===== src/rtl/rsa_pkg.sv =====
// Shared types and defaults for the RSA exponent scanning path.
// Build option: EXP_SCAN_SKIP_LZ_EN enables leading-zero skipping in exp_bit_scanner.
package rsa_pkg;

  typedef enum logic [1:0] {
    IDLE  = 2'd0,
    SKIP  = 2'd1,
    SHIFT = 2'd2,
    DONE  = 2'd3
  } scan_state_t;

  localparam int EXP_WIDTH_DEF = 32;
  localparam int CNT_WIDTH_DEF = $clog2(EXP_WIDTH_DEF) + 1;

  // True while a scan is consuming bits (leading-zero skip or emitting).
  function automatic logic is_busy_state(input scan_state_t s);
    return (s == SKIP) || (s == SHIFT);
  endfunction

endpackage


===== src/rtl/bit_down_counter.sv =====
// Loadable down-counter for the remaining-bit count. Saturates at zero and
// exposes zero/one flags so the scanner can spot the final bit without
// a separate comparator.
module bit_down_counter #(
  parameter int CNT_WIDTH = 6
) (
  input  logic                 clk,
  input  logic                 rst,
  input  logic                 load,
  input  logic [CNT_WIDTH-1:0] load_val,
  input  logic                 dec_en,
  output logic [CNT_WIDTH-1:0] count,
  output logic                 is_zero,
  output logic                 is_one
);

  logic [CNT_WIDTH-1:0] count_q, count_d;

  // Next count: load wins over decrement; decrement never goes below zero.
  always_comb begin
    count_d = count_q;
    if (load) begin
      count_d = load_val;
    end else if (dec_en && (count_q != '0)) begin
      count_d = count_q - CNT_WIDTH'(1);
    end
  end

  // Count register.
  always_ff @(posedge clk or posedge rst) begin
    if (rst) begin
      count_q <= '0;
    end else begin
      count_q <= count_d;
    end
  end

  assign count   = count_q;
  assign is_zero = (count_q == '0);
  assign is_one  = (count_q == CNT_WIDTH'(1));

endmodule


===== src/rtl/exp_bit_scanner.sv =====
// Exponent bit scanner: loads an exponent and presents its low nbits one at
// a time, MSB first, over a valid/ready handshake to the modexp controller.
// Build option: define EXP_SCAN_SKIP_LZ_EN to drop leading zeros of the
// scanned field before the first emitted bit.
module exp_bit_scanner
  import rsa_pkg::*;
#(
  parameter int EXP_WIDTH = EXP_WIDTH_DEF,
  parameter int CNT_WIDTH = $clog2(EXP_WIDTH) + 1
) (
  input  logic                 clk,
  input  logic                 rst,
  input  logic                 start,
  input  logic [EXP_WIDTH-1:0] exp_in,
  input  logic [CNT_WIDTH-1:0] nbits,
  output logic                 bit_out,
  output logic                 bit_valid,
  input  logic                 bit_ready,
  output logic                 bit_last,
  output logic [CNT_WIDTH-1:0] remaining,
  output logic                 busy,
  output logic                 done
);

  localparam logic [CNT_WIDTH-1:0] EXP_WIDTH_C = CNT_WIDTH'(EXP_WIDTH);

`ifdef EXP_SCAN_SKIP_LZ_EN
  localparam scan_state_t LOAD_TARGET = SKIP;
`else
  localparam scan_state_t LOAD_TARGET = SHIFT;
`endif

  scan_state_t          state_q, state_d;
  logic [EXP_WIDTH-1:0] sreg_q, sreg_d;
  logic [CNT_WIDTH-1:0] n_clamped;
  logic [CNT_WIDTH-1:0] align_shift;
  logic [CNT_WIDTH-1:0] cnt_value;
  logic                 cnt_load;
  logic                 cnt_dec;
  logic                 cnt_is_zero;
  logic                 cnt_is_one;
  logic                 sreg_msb;

  assign sreg_msb = sreg_q[EXP_WIDTH-1];

  // Clamp the requested length and left-align the field so its MSB sits at the top of sreg.
  always_comb begin
    n_clamped   = (nbits > EXP_WIDTH_C) ? EXP_WIDTH_C : nbits;
    align_shift = EXP_WIDTH_C - n_clamped;
  end

  bit_down_counter #(
    .CNT_WIDTH(CNT_WIDTH)
  ) u_remaining (
    .clk     (clk),
    .rst     (rst),
    .load    (cnt_load),
    .load_val(n_clamped),
    .dec_en  (cnt_dec),
    .count   (cnt_value),
    .is_zero (cnt_is_zero),
    .is_one  (cnt_is_one)
  );

  // Next-state, shift-register and counter control.
  always_comb begin
    state_d  = state_q;
    sreg_d   = sreg_q;
    cnt_load = 1'b0;
    cnt_dec  = 1'b0;
    case (state_q)
      IDLE, DONE: begin
        // A new start is only accepted here; while busy it is ignored.
        if (start) begin
          sreg_d   = exp_in << align_shift;
          cnt_load = 1'b1;
          state_d  = (n_clamped == '0) ? DONE : LOAD_TARGET;
        end
      end
`ifdef EXP_SCAN_SKIP_LZ_EN
      SKIP: begin
        // Discard leading zeros silently; an all-zero field finishes with nothing emitted.
        if (sreg_msb) begin
          state_d = SHIFT;
        end else begin
          sreg_d  = sreg_q << 1;
          cnt_dec = !cnt_is_zero;
          if (cnt_is_one || cnt_is_zero) begin
            state_d = DONE;
          end
        end
      end
`endif
      SHIFT: begin
        // Advance only on an accepted handshake so the presented bit stays stable.
        if (bit_ready) begin
          sreg_d  = sreg_q << 1;
          cnt_dec = !cnt_is_zero;
          if (cnt_is_one || cnt_is_zero) begin
            state_d = DONE;
          end
        end
      end
      default: begin
        state_d = IDLE;
      end
    endcase
  end

  // State and shift-register flops.
  always_ff @(posedge clk or posedge rst) begin
    if (rst) begin
      state_q <= IDLE;
      sreg_q  <= '0;
    end else begin
      state_q <= state_d;
      sreg_q  <= sreg_d;
    end
  end

  // Outputs are decoded from registered state, so they are glitch-free and handshake-independent.
  always_comb begin
    bit_valid = (state_q == SHIFT);
    bit_out   = (state_q == SHIFT) && sreg_msb;
    bit_last  = (state_q == SHIFT) && cnt_is_one;
    busy      = is_busy_state(state_q);
    done      = (state_q == DONE);
    remaining = (state_q == DONE) ? '0 : cnt_value;
  end

endmodule


===== config.mk =====
export PLATFORM = asap7
export DESIGN_NAME = exp_bit_scanner
export DESIGN_NICKNAME = d
export VERILOG_FILES = /design/src/rtl/rsa_pkg.sv /design/src/rtl/bit_down_counter.sv /design/src/rtl/exp_bit_scanner.sv
export SDC_FILE = /design/constraint.sdc
export NUM_CORES = 1
export LEC_CHECK = 0
export ABC_AREA = 1
export BUFFER_PORTS_ARGS = -buffer_cell BUFx2_ASAP7_75t_R
export CAP_MARGIN = 15
export CORE_UTILIZATION = 43
export CORNER = BC
export DETAILED_ROUTE_END_ITERATION = 10
export PLACE_DENSITY_LB_ADDON = 0.15
export SYNTH_ARGS = -nofsm -noshare
export SYNTH_HDL_FRONTEND = slang
export SYNTH_SLANG_ARGS = --single-unit
export TNS_END_PERCENT = 20

===== constraint.sdc =====
# times in ps, capacitances in fF
create_clock -name clk -period 347 [get_ports clk]
set_input_delay 17.35 -clock clk [delete_from_list [all_inputs] [get_ports clk]]
set_output_delay 17.35 -clock clk [all_outputs]
set_load 1 [all_outputs]

==> parameters.txt, run 1 <==
Parameter                              Value

Critical path
  Worst R2R Start    state_q[0]
  Reg-to-reg critical path endpoint    u_remaining.count[3]
  Data arrival time at the worst-slack endpoint    338 ps
  Type of the worst setup path    register to register
  CP required    376 ps
  Worst R2R Path Depth    9
  Worst Path Max Fanout    32
  R2R Setup Slk    38 ps
  Worst Setup End Kind    register
  Kind of start point of the critical path    register

Synthesis
  Warning count from the yosys run    1
  Number of register bits inferred by synthesis    40
  Share of Yosys cell area claimed by the top area cell type    21.0%
  Synth Instances    614
  Leading register cell type out of synthesis    DFFASRHQNx1_ASAP7_75t_R
  Biggest area contributors in the synthesized netlist    DFFASRHQNx1_ASAP7_75t_R, OAI21x1_ASAP7_75t_R, AOI21x1_ASAP7_75t_R
  Number of library cell types mapped by synthesis    31
  Proportion of register bits with asynchronous set or reset after synthesis    100%
  Mean Syn Cell Area    0.118 sq um
  Area leader, netlist    DFFASRHQNx1_ASAP7_75t_R
  Sequential area share after synthesis    21.0%
  Synth Cell Area    72.2 sq um

Floorplan
  Placeable core region    164 sq um
  Die ar.    224 sq um
  Die extent in y    15.0 um
  Initial standard-cell utilization of the core    44.1%
  Floorplan die width    15.0 um
  Top-level I/O count    53
  Standard-cell row count    47

Timing
  Summed negative setup slack over all endpoints    0 ps
  Worst slew pin tran    149 ps
  Final min period    309 ps
  Clock skew after layout    3.11 ps
  Max Freq    3240 MHz
  Pins Over Slew Limit    0
  Smallest hold slack    7.88 ps
  RSZ-0062 raised after global routing    false
  Hold Vio Cnt, Final    0
  Max transition margin    53.4%
  Final setup violation count    0
  Share of the clock period used by the worst path after layout    88.9%

Worst hold path
  Cell count of the worst hold path    3
  Hold path endpoint    state_q[1]
  Startpoint of the most critical hold path    start
  Class of the tightest hold or removal check    input port to register

Finish
  Nets@finish    727
  Antenna diode count    0
  Number of filler instances in the final layout    885
  Share of post-route cells with drive strength above 1    21.9%
  Area growth syn-to-layout    9.39%

Routing
  First-iteration detailed-routing DRC count    107
  TritonRoute pass-1 iters    3
  Top layer used by detailed routing    M5
  Post-DRT Antenna Nets    0
  Length of routed wiring on M2    631 um
  Post-route DRC violation count    0
  Sum of routed wire length over all layers    1490 um
  Average wire per standard cell    1.91 um
  Number of vias per cell    6.89
  M3 wire length    727 um
  Number of vias in the routed layout    5372
  M4 wirelength from detailed routing    99 um

Placed design
  HPWL after DPL    1190 um
  Global placer's final weighted congestion    0.568
  Buffers added on ports    52

Clock tree
  Clock slew at the register clock pins of the worst setup and hold paths    17 ps
  Cell at the root of the clock tree    BUFx4_ASAP7_75t_R
  Clock tree from TritonCTS    done
  Number of H-tree branching levels    2
  Number of buffers inserted to repair setup after CTS    0
  Resized Gates After CTS    0
  Total clock sinks    40
  Largest buffer count on any clock path    2
  Source-to-sink clock delay at the later pin of the worst-skew pair    43 ps
  Number of buffers created by CTS    5

GRT
  Largest net degree at the start of global routing    35
  Vias in the first global route    5062
  Overall Global Routing Usage    8.23%
  Global-route wire length before repair    2430 um
  Residual overflow from global routing    0

Flow run
  Max-Cap Viols    0

Status
  Run status    completed

Power
  Largest voltage drop on the vdd net    4.55 mV
  P_leak    0.0421 uW
  Power per unit of standard cell area    16400 mW/mm^2
layout make-up:
cell class | count | area, sq um | share of cell area [%]
inverter | 55 | 2.54 | 3.21
sequential | 40 | 15.2 | 19.2
multi-input combinational | 474 | 50.4 | 63.8
clock inverter | 1 | 0.0729 | 0.0923
tap | 94 | 2.74 | 3.47
clock buffer | 7 | 0.816 | 1.03
timing repair buffer | 69 | 5.54 | 7.01
tie | 40 | 1.75 | 2.22
power by group:
part           switching (uW)  total, uW  internal [uW]
combinational             463        808            345
clock                    59.2        118           59.1
sequential               68.9        365            296
state kept, by name (all words and copies together) (netlist names):
signal	cells
state_q	2
sreg_q	32
u_remaining.count	6
stage by stage:
| stage | area, sq um | cells | utilization, % | setup slack (ps) | power, uW |
|---|---|---|---|---|---|
| 6_report | 79.0 | 780 | 48.2 | 38.5 | 1290 |
| 5_1_grt | 79.0 | 780 | 48.2 | 25.2 | 1340 |
| 4_1_cts | 79.0 | 780 | 48.2 | 44.4 | 1290 |
| 3_5_place_dp | 77.7 | 766 | 47.4 | 46.6 | 1180 |
| 3_3_place_gp | 77.1 | 764 | 47.1 | 53.9 | 1170 |
| 2_1_floorplan | 73.9 | 653 | - | 110 | 1090 |
cells in the mapped netlist (all sizes together) (2+ instances only):
master	count
XOR2	4
AOI21	81
OAI21	102
DFFASRHQN	40
OA21	19
INV	55
OAI22	3
NOR3	3
NAND3	20
AND3	17
BUF	44
OR4	2
XNOR2	5
NAND2	92
NOR2	53
AOI22	7
AO21	30
AND2	34
placed cells by master, fill, tap and decap left out, types with 17 or more instances in the layout:
cell,instances
NAND2x1_ASAP7_75t_R,90
AOI21x1_ASAP7_75t_R,81
NAND3x1_ASAP7_75t_R,20
DFFASRHQNx1_ASAP7_75t_R,40
AND3x1_ASAP7_75t_R,17
INVx1_ASAP7_75t_R,49
TIEHIx1_ASAP7_75t_R,40
OA21x2_ASAP7_75t_R,19
AO21x1_ASAP7_75t_R,30
BUFx2_ASAP7_75t_R,59
OAI21x1_ASAP7_75t_R,102
AND2x2_ASAP7_75t_R,34
NOR2x1_ASAP7_75t_R,50
kinds of logic (layout without fill, tap and decap cells):
family | count (synthesis) | after routing | synth area share [%]
simple gates | 223 | 223 | 29.8
buf+inv | 99 | 132 | 9.19
flops | 40 | 40 | 21.0
compound gates | 242 | 242 | 37.9
other cells | 1 | 40 | 0.0606
xor+xnor | 9 | 9 | 2.00
critical path, stage by stage, from the launching register on:
cell                     delay, ps
DFFASRHQNx1_ASAP7_75t_R         57
INVx2_ASAP7_75t_R               11
NOR2x2_ASAP7_75t_R              25
NOR2x2_ASAP7_75t_R              24
AND2x2_ASAP7_75t_R              22
AO21x1_ASAP7_75t_R              20
INVx2_ASAP7_75t_R               41
AOI21x1_ASAP7_75t_R             48
NAND2x1_ASAP7_75t_R             18
OA21x2_ASAP7_75t_R              18
per-layer routing:
metal,vias to the layer above,GRT usage [%]
M7,-,0
M6,0,0
M5,0,1.82
M4,29,1.52
M3,206,16.2
M2,2993,20.4
M1,2144,-
worst max-delay path by stage:
| stage | start | end | slack, ps | cells after the start |
|---|---|---|---|---|
| 6_report | state_q[0] | u_remaining.count[3] | 38 | 9 |
| 5_1_grt | state_q[0] | u_remaining.count[3] | 25 | 9 |
| 4_1_cts | state_q[0] | u_remaining.count[3] | 44 | 9 |
| 3_5_place_dp | state_q[0] | u_remaining.count[3] | 47 | 9 |
| 3_3_place_gp | state_q[0] | u_remaining.count[3] | 54 | 9 |
| 2_1_floorplan | state_q[0] | u_remaining.count[3] | 110 | 11 |
repair_timing:
action,4_1_cts,5_1_grt
hold buffers,6,0
endpoints found under the hold margin,23,0
setup endpoints to repair,0,0
No activity file was read; power rests on OpenSTA's default activity.
==> run 2: changes to the inputs <==
Settings changed: PLACE_DENSITY set to 0.73, PLACE_DENSITY_LB_ADDON 0.15 to unset.
==> run 2 against run 1 <==
Net effect:
- clock skew is 0.98 ps lower
- total power is 2.1% higher
- final area is 0.39% lower
- maximum frequency is 16% higher
- sequential cell count stayed put
- clock-buffer cell count is 1 higher
- via count is 1.7% higher
==> parameters.txt, run 2 (synthesized netlist as in run 1, its figures left out) <==
Parameter                              Value

Routing
  Number of vias in the routed layout    5461
  Number of vias per cell    7.06
  Average wire per standard cell    1.90 um
  Sum of routed wire length over all layers    1470 um
  Post-DRT Antenna Nets    0
  First-iteration detailed-routing DRC count    129
  M4 wirelength from detailed routing    136 um
  M3 wire length    718 um
  Post-route DRC violation count    0
  Length of routed wiring on M2    576 um
  TritonRoute pass-1 iters    3

Finish
  Utilization of the core after routing    48.0%
  Nets@finish    721
  Commonest non-fill, non-tap cell in the layout    OAI21x1_ASAP7_75t_R
  Share of post-route cells with drive strength above 1    21.2%
  Register with the most flip-flops    sreg_q
  Post-layout instance area    78.7 sq um
  Area growth syn-to-layout    8.97%
  Number of flip-flops in the largest register    32
  Antenna diode count    0
  Number of filler instances in the final layout    844
  Most used cells in the layout excluding fill and tap cells    OAI21x1_ASAP7_75t_R, NAND2x1_ASAP7_75t_R, AOI21x1_ASAP7_75t_R

Timing
  Summed negative setup slack over all endpoints    0 ps
  Hold Vio Cnt, Final    0
  Final min period    266 ps
  Pins Over Slew Limit    0
  Final setup violation count    0
  RSZ-0062 raised after global routing    false
  Share of the clock period used by the worst path after layout    76.5%
  Max transition margin    55.3%
  Clock skew after layout    2.13 ps
  Worst slew pin tran    143 ps
  Max Freq    3770 MHz

Critical path
  Cells along the critical path    INVx2 -> NOR2x2 -> NOR2x2 -> AND2x2 -> AO21x1 -> BUFx3 -> OA21x2 -> AOI22x1
  Type of the worst setup path    register to register
  Reg-to-reg critical path endpoint    sreg_q[3]
  Highest-delay cell along the critical path    DFFASRHQNx1_ASAP7_75t_R
  Cell seen most often among critical-path stages    NOR2x2_ASAP7_75t_R
  Worst R2R Path Depth    8
  Kind of start point of the critical path    register
  Worst R2R Start    state_q[0]
  CP required    377 ps
  Worst Path Max Fanout    34
  Worst Setup End Kind    register
  Max incr delay on CP    57 ps
  Data arrival time at the worst-slack endpoint    295 ps
  R2R Setup Slk    81 ps

Clock tree
  Number of buffers inserted to repair setup after CTS    0
  Clock slew at the register clock pins of the worst setup and hold paths    17 ps
  Largest buffer count on any clock path    2
  Source-to-sink clock delay at the later pin of the worst-skew pair    42 ps
  Total clock sinks    40
  Cell at the root of the clock tree    BUFx4_ASAP7_75t_R
  Number of H-tree branching levels    2
  Clock tree from TritonCTS    done
  Number of buffers created by CTS    5
  Resized Gates After CTS    0

Floorplan
  Top-level I/O count    53
  Die extent in y    15.0 um
  Floorplan die width    15.0 um
  Standard-cell row count    47
  Placeable core region    164 sq um
  Die ar.    224 sq um
  Initial standard-cell utilization of the core    44.1%

Placed design
  Dpl cell area    77.4 sq um
  Buffers added on ports    52
  HPWL after DPL    1170 um
  Global placer's final weighted congestion    0.598

GRT
  Largest net degree at the start of global routing    35
  Overall Global Routing Usage    8.08%
  Global-route wire length before repair    2430 um
  Vias in the first global route    4954
  Residual overflow from global routing    0

Power
  Largest voltage drop on the vdd net    5.87 mV
  Power per unit of standard cell area    16800 mW/mm^2
  P_leak    0.0420 uW

Worst hold path
  Class of the tightest hold or removal check    input port to register
  Cell count of the worst hold path    3
  Hold path endpoint    state_q[0]
  Startpoint of the most critical hold path    start

Flow run
  Max-Cap Viols    0

Status
  Run status    completed
## run 2: changes by cell type in the layout (fill, tap and decap cells not counted), sizes merged
cell and delta:
BUF -5, INV -1
## run 2: how the worst max path moves through the flow
stage	startpoint	to	slack, ps	depth (start not counted)
floorplan	state_q[0]	u_remaining.count[3]	110	11
global placement	state_q[0]	sreg_q[18]	89	9
detailed placement	nbits[5]	sreg_q[23]	84	10
CTS	state_q[0]	sreg_q[6]	86	8
global route	state_q[0]	sreg_q[23]	67	9
finish	state_q[0]	sreg_q[3]	81	8
## run 2: critical path, delay by kind of cell, from the launching register on
family | cells | cell delay (ps)
AOI/OAI and AO/OA | 3 | 59
buffers and inverters | 2 | 50
DFF | 1 | 57
and+or+nand+nor | 3 | 74
## run 2: cell type report
cell class	instances	area (sq um)	area share, %
clock buffer	8	1.15	1.46
inverter	55	2.54	3.22
multi-input combinational	474	50.4	64.0
sequential	40	15.2	19.3
tap	94	2.74	3.48
tie	40	1.75	2.22
timing repair buffer	63	4.97	6.32
## run 2: power by group
group          leakage [uW]  switching [uW]  internal (uW)  total (uW)
clock network      0.000989            59.0           86.1         145
logic                0.0361             466            342         808
registers           0.00486            69.6            296         366
## run 2: metrics by stage
step / hold WS [ps] / worst slack (ps) / cells / total power, uW
after floorplan: 30.8 / 110 / 653 / 1090
after global placement: 35.1 / 89.0 / 764 / 1160
after detailed placement: 35.6 / 83.5 / 765 / 1180
after CTS: 0.0554 / 85.7 / 774 / 1320
after global routing: 0.530 / 66.9 / 774 / 1370
final: 1.89 / 81.5 / 774 / 1320
## run 2: metal layers
layer | GRT usage (%) | vias to the layer above | share of wire, %
M1 | - | 2132 | -
M2 | 20.2 | 3005 | 39
M3 | 15.7 | 290 | 49
M4 | 1.63 | 34 | 9.3
M5 | 1.75 | 0 | 2.5
M6 | 0 | 0 | 0
M7 | 0 | - | 0
## run 2: what timing repair did
action	in CTS	in global routing
endpoints found under the setup margin	0	0
endpoints found under the hold margin	2	0
hold buffers	1	0
==> run 3: changes to the inputs <==
Clock period 347 ps to 260 ps, I/O delays scaled along.
==> run 3 against run 2 <==
Net effect:
- clock skew up 0.17 ps
- register-to-register slack worse by 65 ps
- first-iteration DRC count down 25%
- critical endpoint is now u_remaining.count[3]
==> parameters.txt, run 3 (synthesized netlist as in run 1, its figures left out) <==
Parameter                              Value

Status
  Run status    completed

Routing
  Post-route DRC violation count    0
  M3 wire length    728 um
  M4 wirelength from detailed routing    120 um
  Length of routed wiring on M2    594 um
  Average wire per standard cell    1.90 um
  Number of vias per cell    7.02
  TritonRoute pass-1 iters    3
  First-iteration detailed-routing DRC count    97
  Sum of routed wire length over all layers    1490 um
  Post-DRT Antenna Nets    0
  Number of vias in the routed layout    5500

Flow run
  Max-Cap Viols    0

Critical path
  Buffers and inverters on the worst path    2
  Kind of start point of the critical path    register
  Data arrival time at the worst-slack endpoint    274 ps
  Type of the worst setup path    register to register
  Crit-path leading delay family    compound AO/OA/AOI/OAI gates
  Worst Path Max Fanout    12
  Highest-delay cell along the critical path    DFFASRHQNx1_ASAP7_75t_R
  Max incr delay on CP    53 ps
  CP required    290 ps
  Cells along the critical path    INVx1 -> NOR2x1 -> NOR2x2 -> AND2x2 -> AO21x1 -> INVx2 -> AOI21x1 -> NAND2x1 -> OA21x2
  Worst Setup End Kind    register

Clock tree
  Cell at the root of the clock tree    BUFx4_ASAP7_75t_R
  Largest buffer count on any clock path    2
  Total clock sinks    40
  Source-to-sink clock delay at the later pin of the worst-skew pair    42 ps
  Clock slew at the register clock pins of the worst setup and hold paths    17 ps
  Clock tree from TritonCTS    done
  Number of H-tree branching levels    2
  Resized Gates After CTS    0
  Number of buffers created by CTS    5

Timing
  Max Freq    4110 MHz
  Final setup violation count    0
  Worst slew pin tran    116 ps
  Clock skew after layout    2.31 ps
  Summed negative setup slack over all endpoints    0 ps
  Final min period    244 ps
  Share of the clock period used by the worst path after layout    93.7%
  Hold Vio Cnt, Final    0
  Pins Over Slew Limit    0
  Crit path setup slack, layout    16.5 ps
  Max transition margin    63.7%
  RSZ-0062 raised after global routing    false

Floorplan
  Standard-cell row count    47
  Top-level I/O count    53
  Die extent in y    15.0 um
  Initial standard-cell utilization of the core    44.1%
  Die ar.    224 sq um
  Floorplan die width    15.0 um
  Placeable core region    164 sq um

GRT
  Largest net degree at the start of global routing    41
  Residual overflow from global routing    0
  Vias in the first global route    5030
  Overall Global Routing Usage    8.28%
  Global-route wire length before repair    2480 um

Worst hold path
  Class of the tightest hold or removal check    input port to asynchronous set/reset pin

Finish
  Commonest non-fill, non-tap cell in the layout    OAI21x1_ASAP7_75t_R
  Area growth syn-to-layout    9.83%
  Most used cells in the layout excluding fill and tap cells    OAI21x1_ASAP7_75t_R, NAND2x1_ASAP7_75t_R, AOI21x1_ASAP7_75t_R
  Register with the most flip-flops    sreg_q
  Number of flip-flops in the largest register    32
  Share of post-route cells with drive strength above 1    22.2%
  Nets@finish    731
  Antenna diode count    0

Placed design
  HPWL after DPL    1190 um
  Buffers added on ports    52
  Global placer's final weighted congestion    0.596
  Post-Place Setup Slack    19.2 ps

Power
  Sequential share of power    28.5%
  Internal portion of total power    914 uW
  Largest voltage drop on the vdd net    5.79 mV
  Final Power    1710 uW
  Switching portion of total power    46.6%
  P_leak    0.0425 uW
  Power per unit of standard cell area    21600 mW/mm^2
  Share of power burned in combinational logic    64.0%
  Switching power total    799 uW
  Clk network pwr share    7.6%
-- run 3: cell count changes in the layout (fill, tap and decap cells not counted), sizes merged --
cell / before / now
BUF: 71 / 78
INV: 55 / 57
-- run 3: layout make-up --
class	count	area [sq um]
Fill cell	863	84.5
Clock buffer	5	0.510
Sequential cell	40	15.2
Multi-Input combinational cell	474	50.4
Tie cell	40	1.75
Clock inverter	2	0.146
Inverter	55	2.54
Tap cell	94	2.74
Timing Repair Buffer	73	6.09
-- run 3: stage by stage --
step / cell area (sq um) / cells / utilization (%) / hold WS (ps)
6_report: 79.3 / 783 / 48.4 / 2.45
5_1_grt: 79.3 / 783 / 48.4 / 3.80
2_1_floorplan: 73.9 / 653 / - / 26.5
4_1_cts: 79.3 / 783 / 48.4 / 3.27
3_5_place_dp: 78.4 / 772 / 47.8 / 31.5
3_3_place_gp: 78.4 / 772 / 47.8 / 31.5
-- run 3: worst paths after layout --
kind	startpoint	depth (start not counted)	slack, ps	end
hold / removal	rst	4	2	u_remaining.count[3]
setup reg to reg	state_q[1]	9	16	u_remaining.count[3]
min in group clk	exp_in[0]	4	4	sreg_q[16]
hold reg to reg	sreg_q[1]	1	40	sreg_q[1]
setup / recovery	state_q[1]	9	16	u_remaining.count[3]
max in group asynchronous	rst	4	222	sreg_q[22]
-- run 3: power groups by stage --
stage	registers (uW)	clock network, uW	logic [uW]
finish	488	130	1100
global route	494	138	1150
CTS	487	131	1100
detailed placement	494	0	1090
global placement	491	0	1080
floorplan	468	0	984
-- run 3: worst min-delay path, cell delays in order --
cell and delay (ps):
BUFx2_ASAP7_75t_R 10, BUFx2_ASAP7_75t_R 12, INVx1_ASAP7_75t_R 5, BUFx3_ASAP7_75t_R 31
-- run 3: metal layers --
layer / vias to the layer above / share of wire (%) / global-route usage [%]
M7: - / 0 / 0
M6: 0 / 0 / 0
M5: 0 / 3.0 / 2.07
M4: 38 / 8.1 / 1.66
M3: 268 / 49 / 15.8
M2: 3043 / 40 / 20.8
M1: 2151 / - / -
-- run 3: repair_timing --
action / CTS / global route
hold endpoints to repair: 7 / 0
setup buffers: 0 / 0
hold buffers: 4 / 0
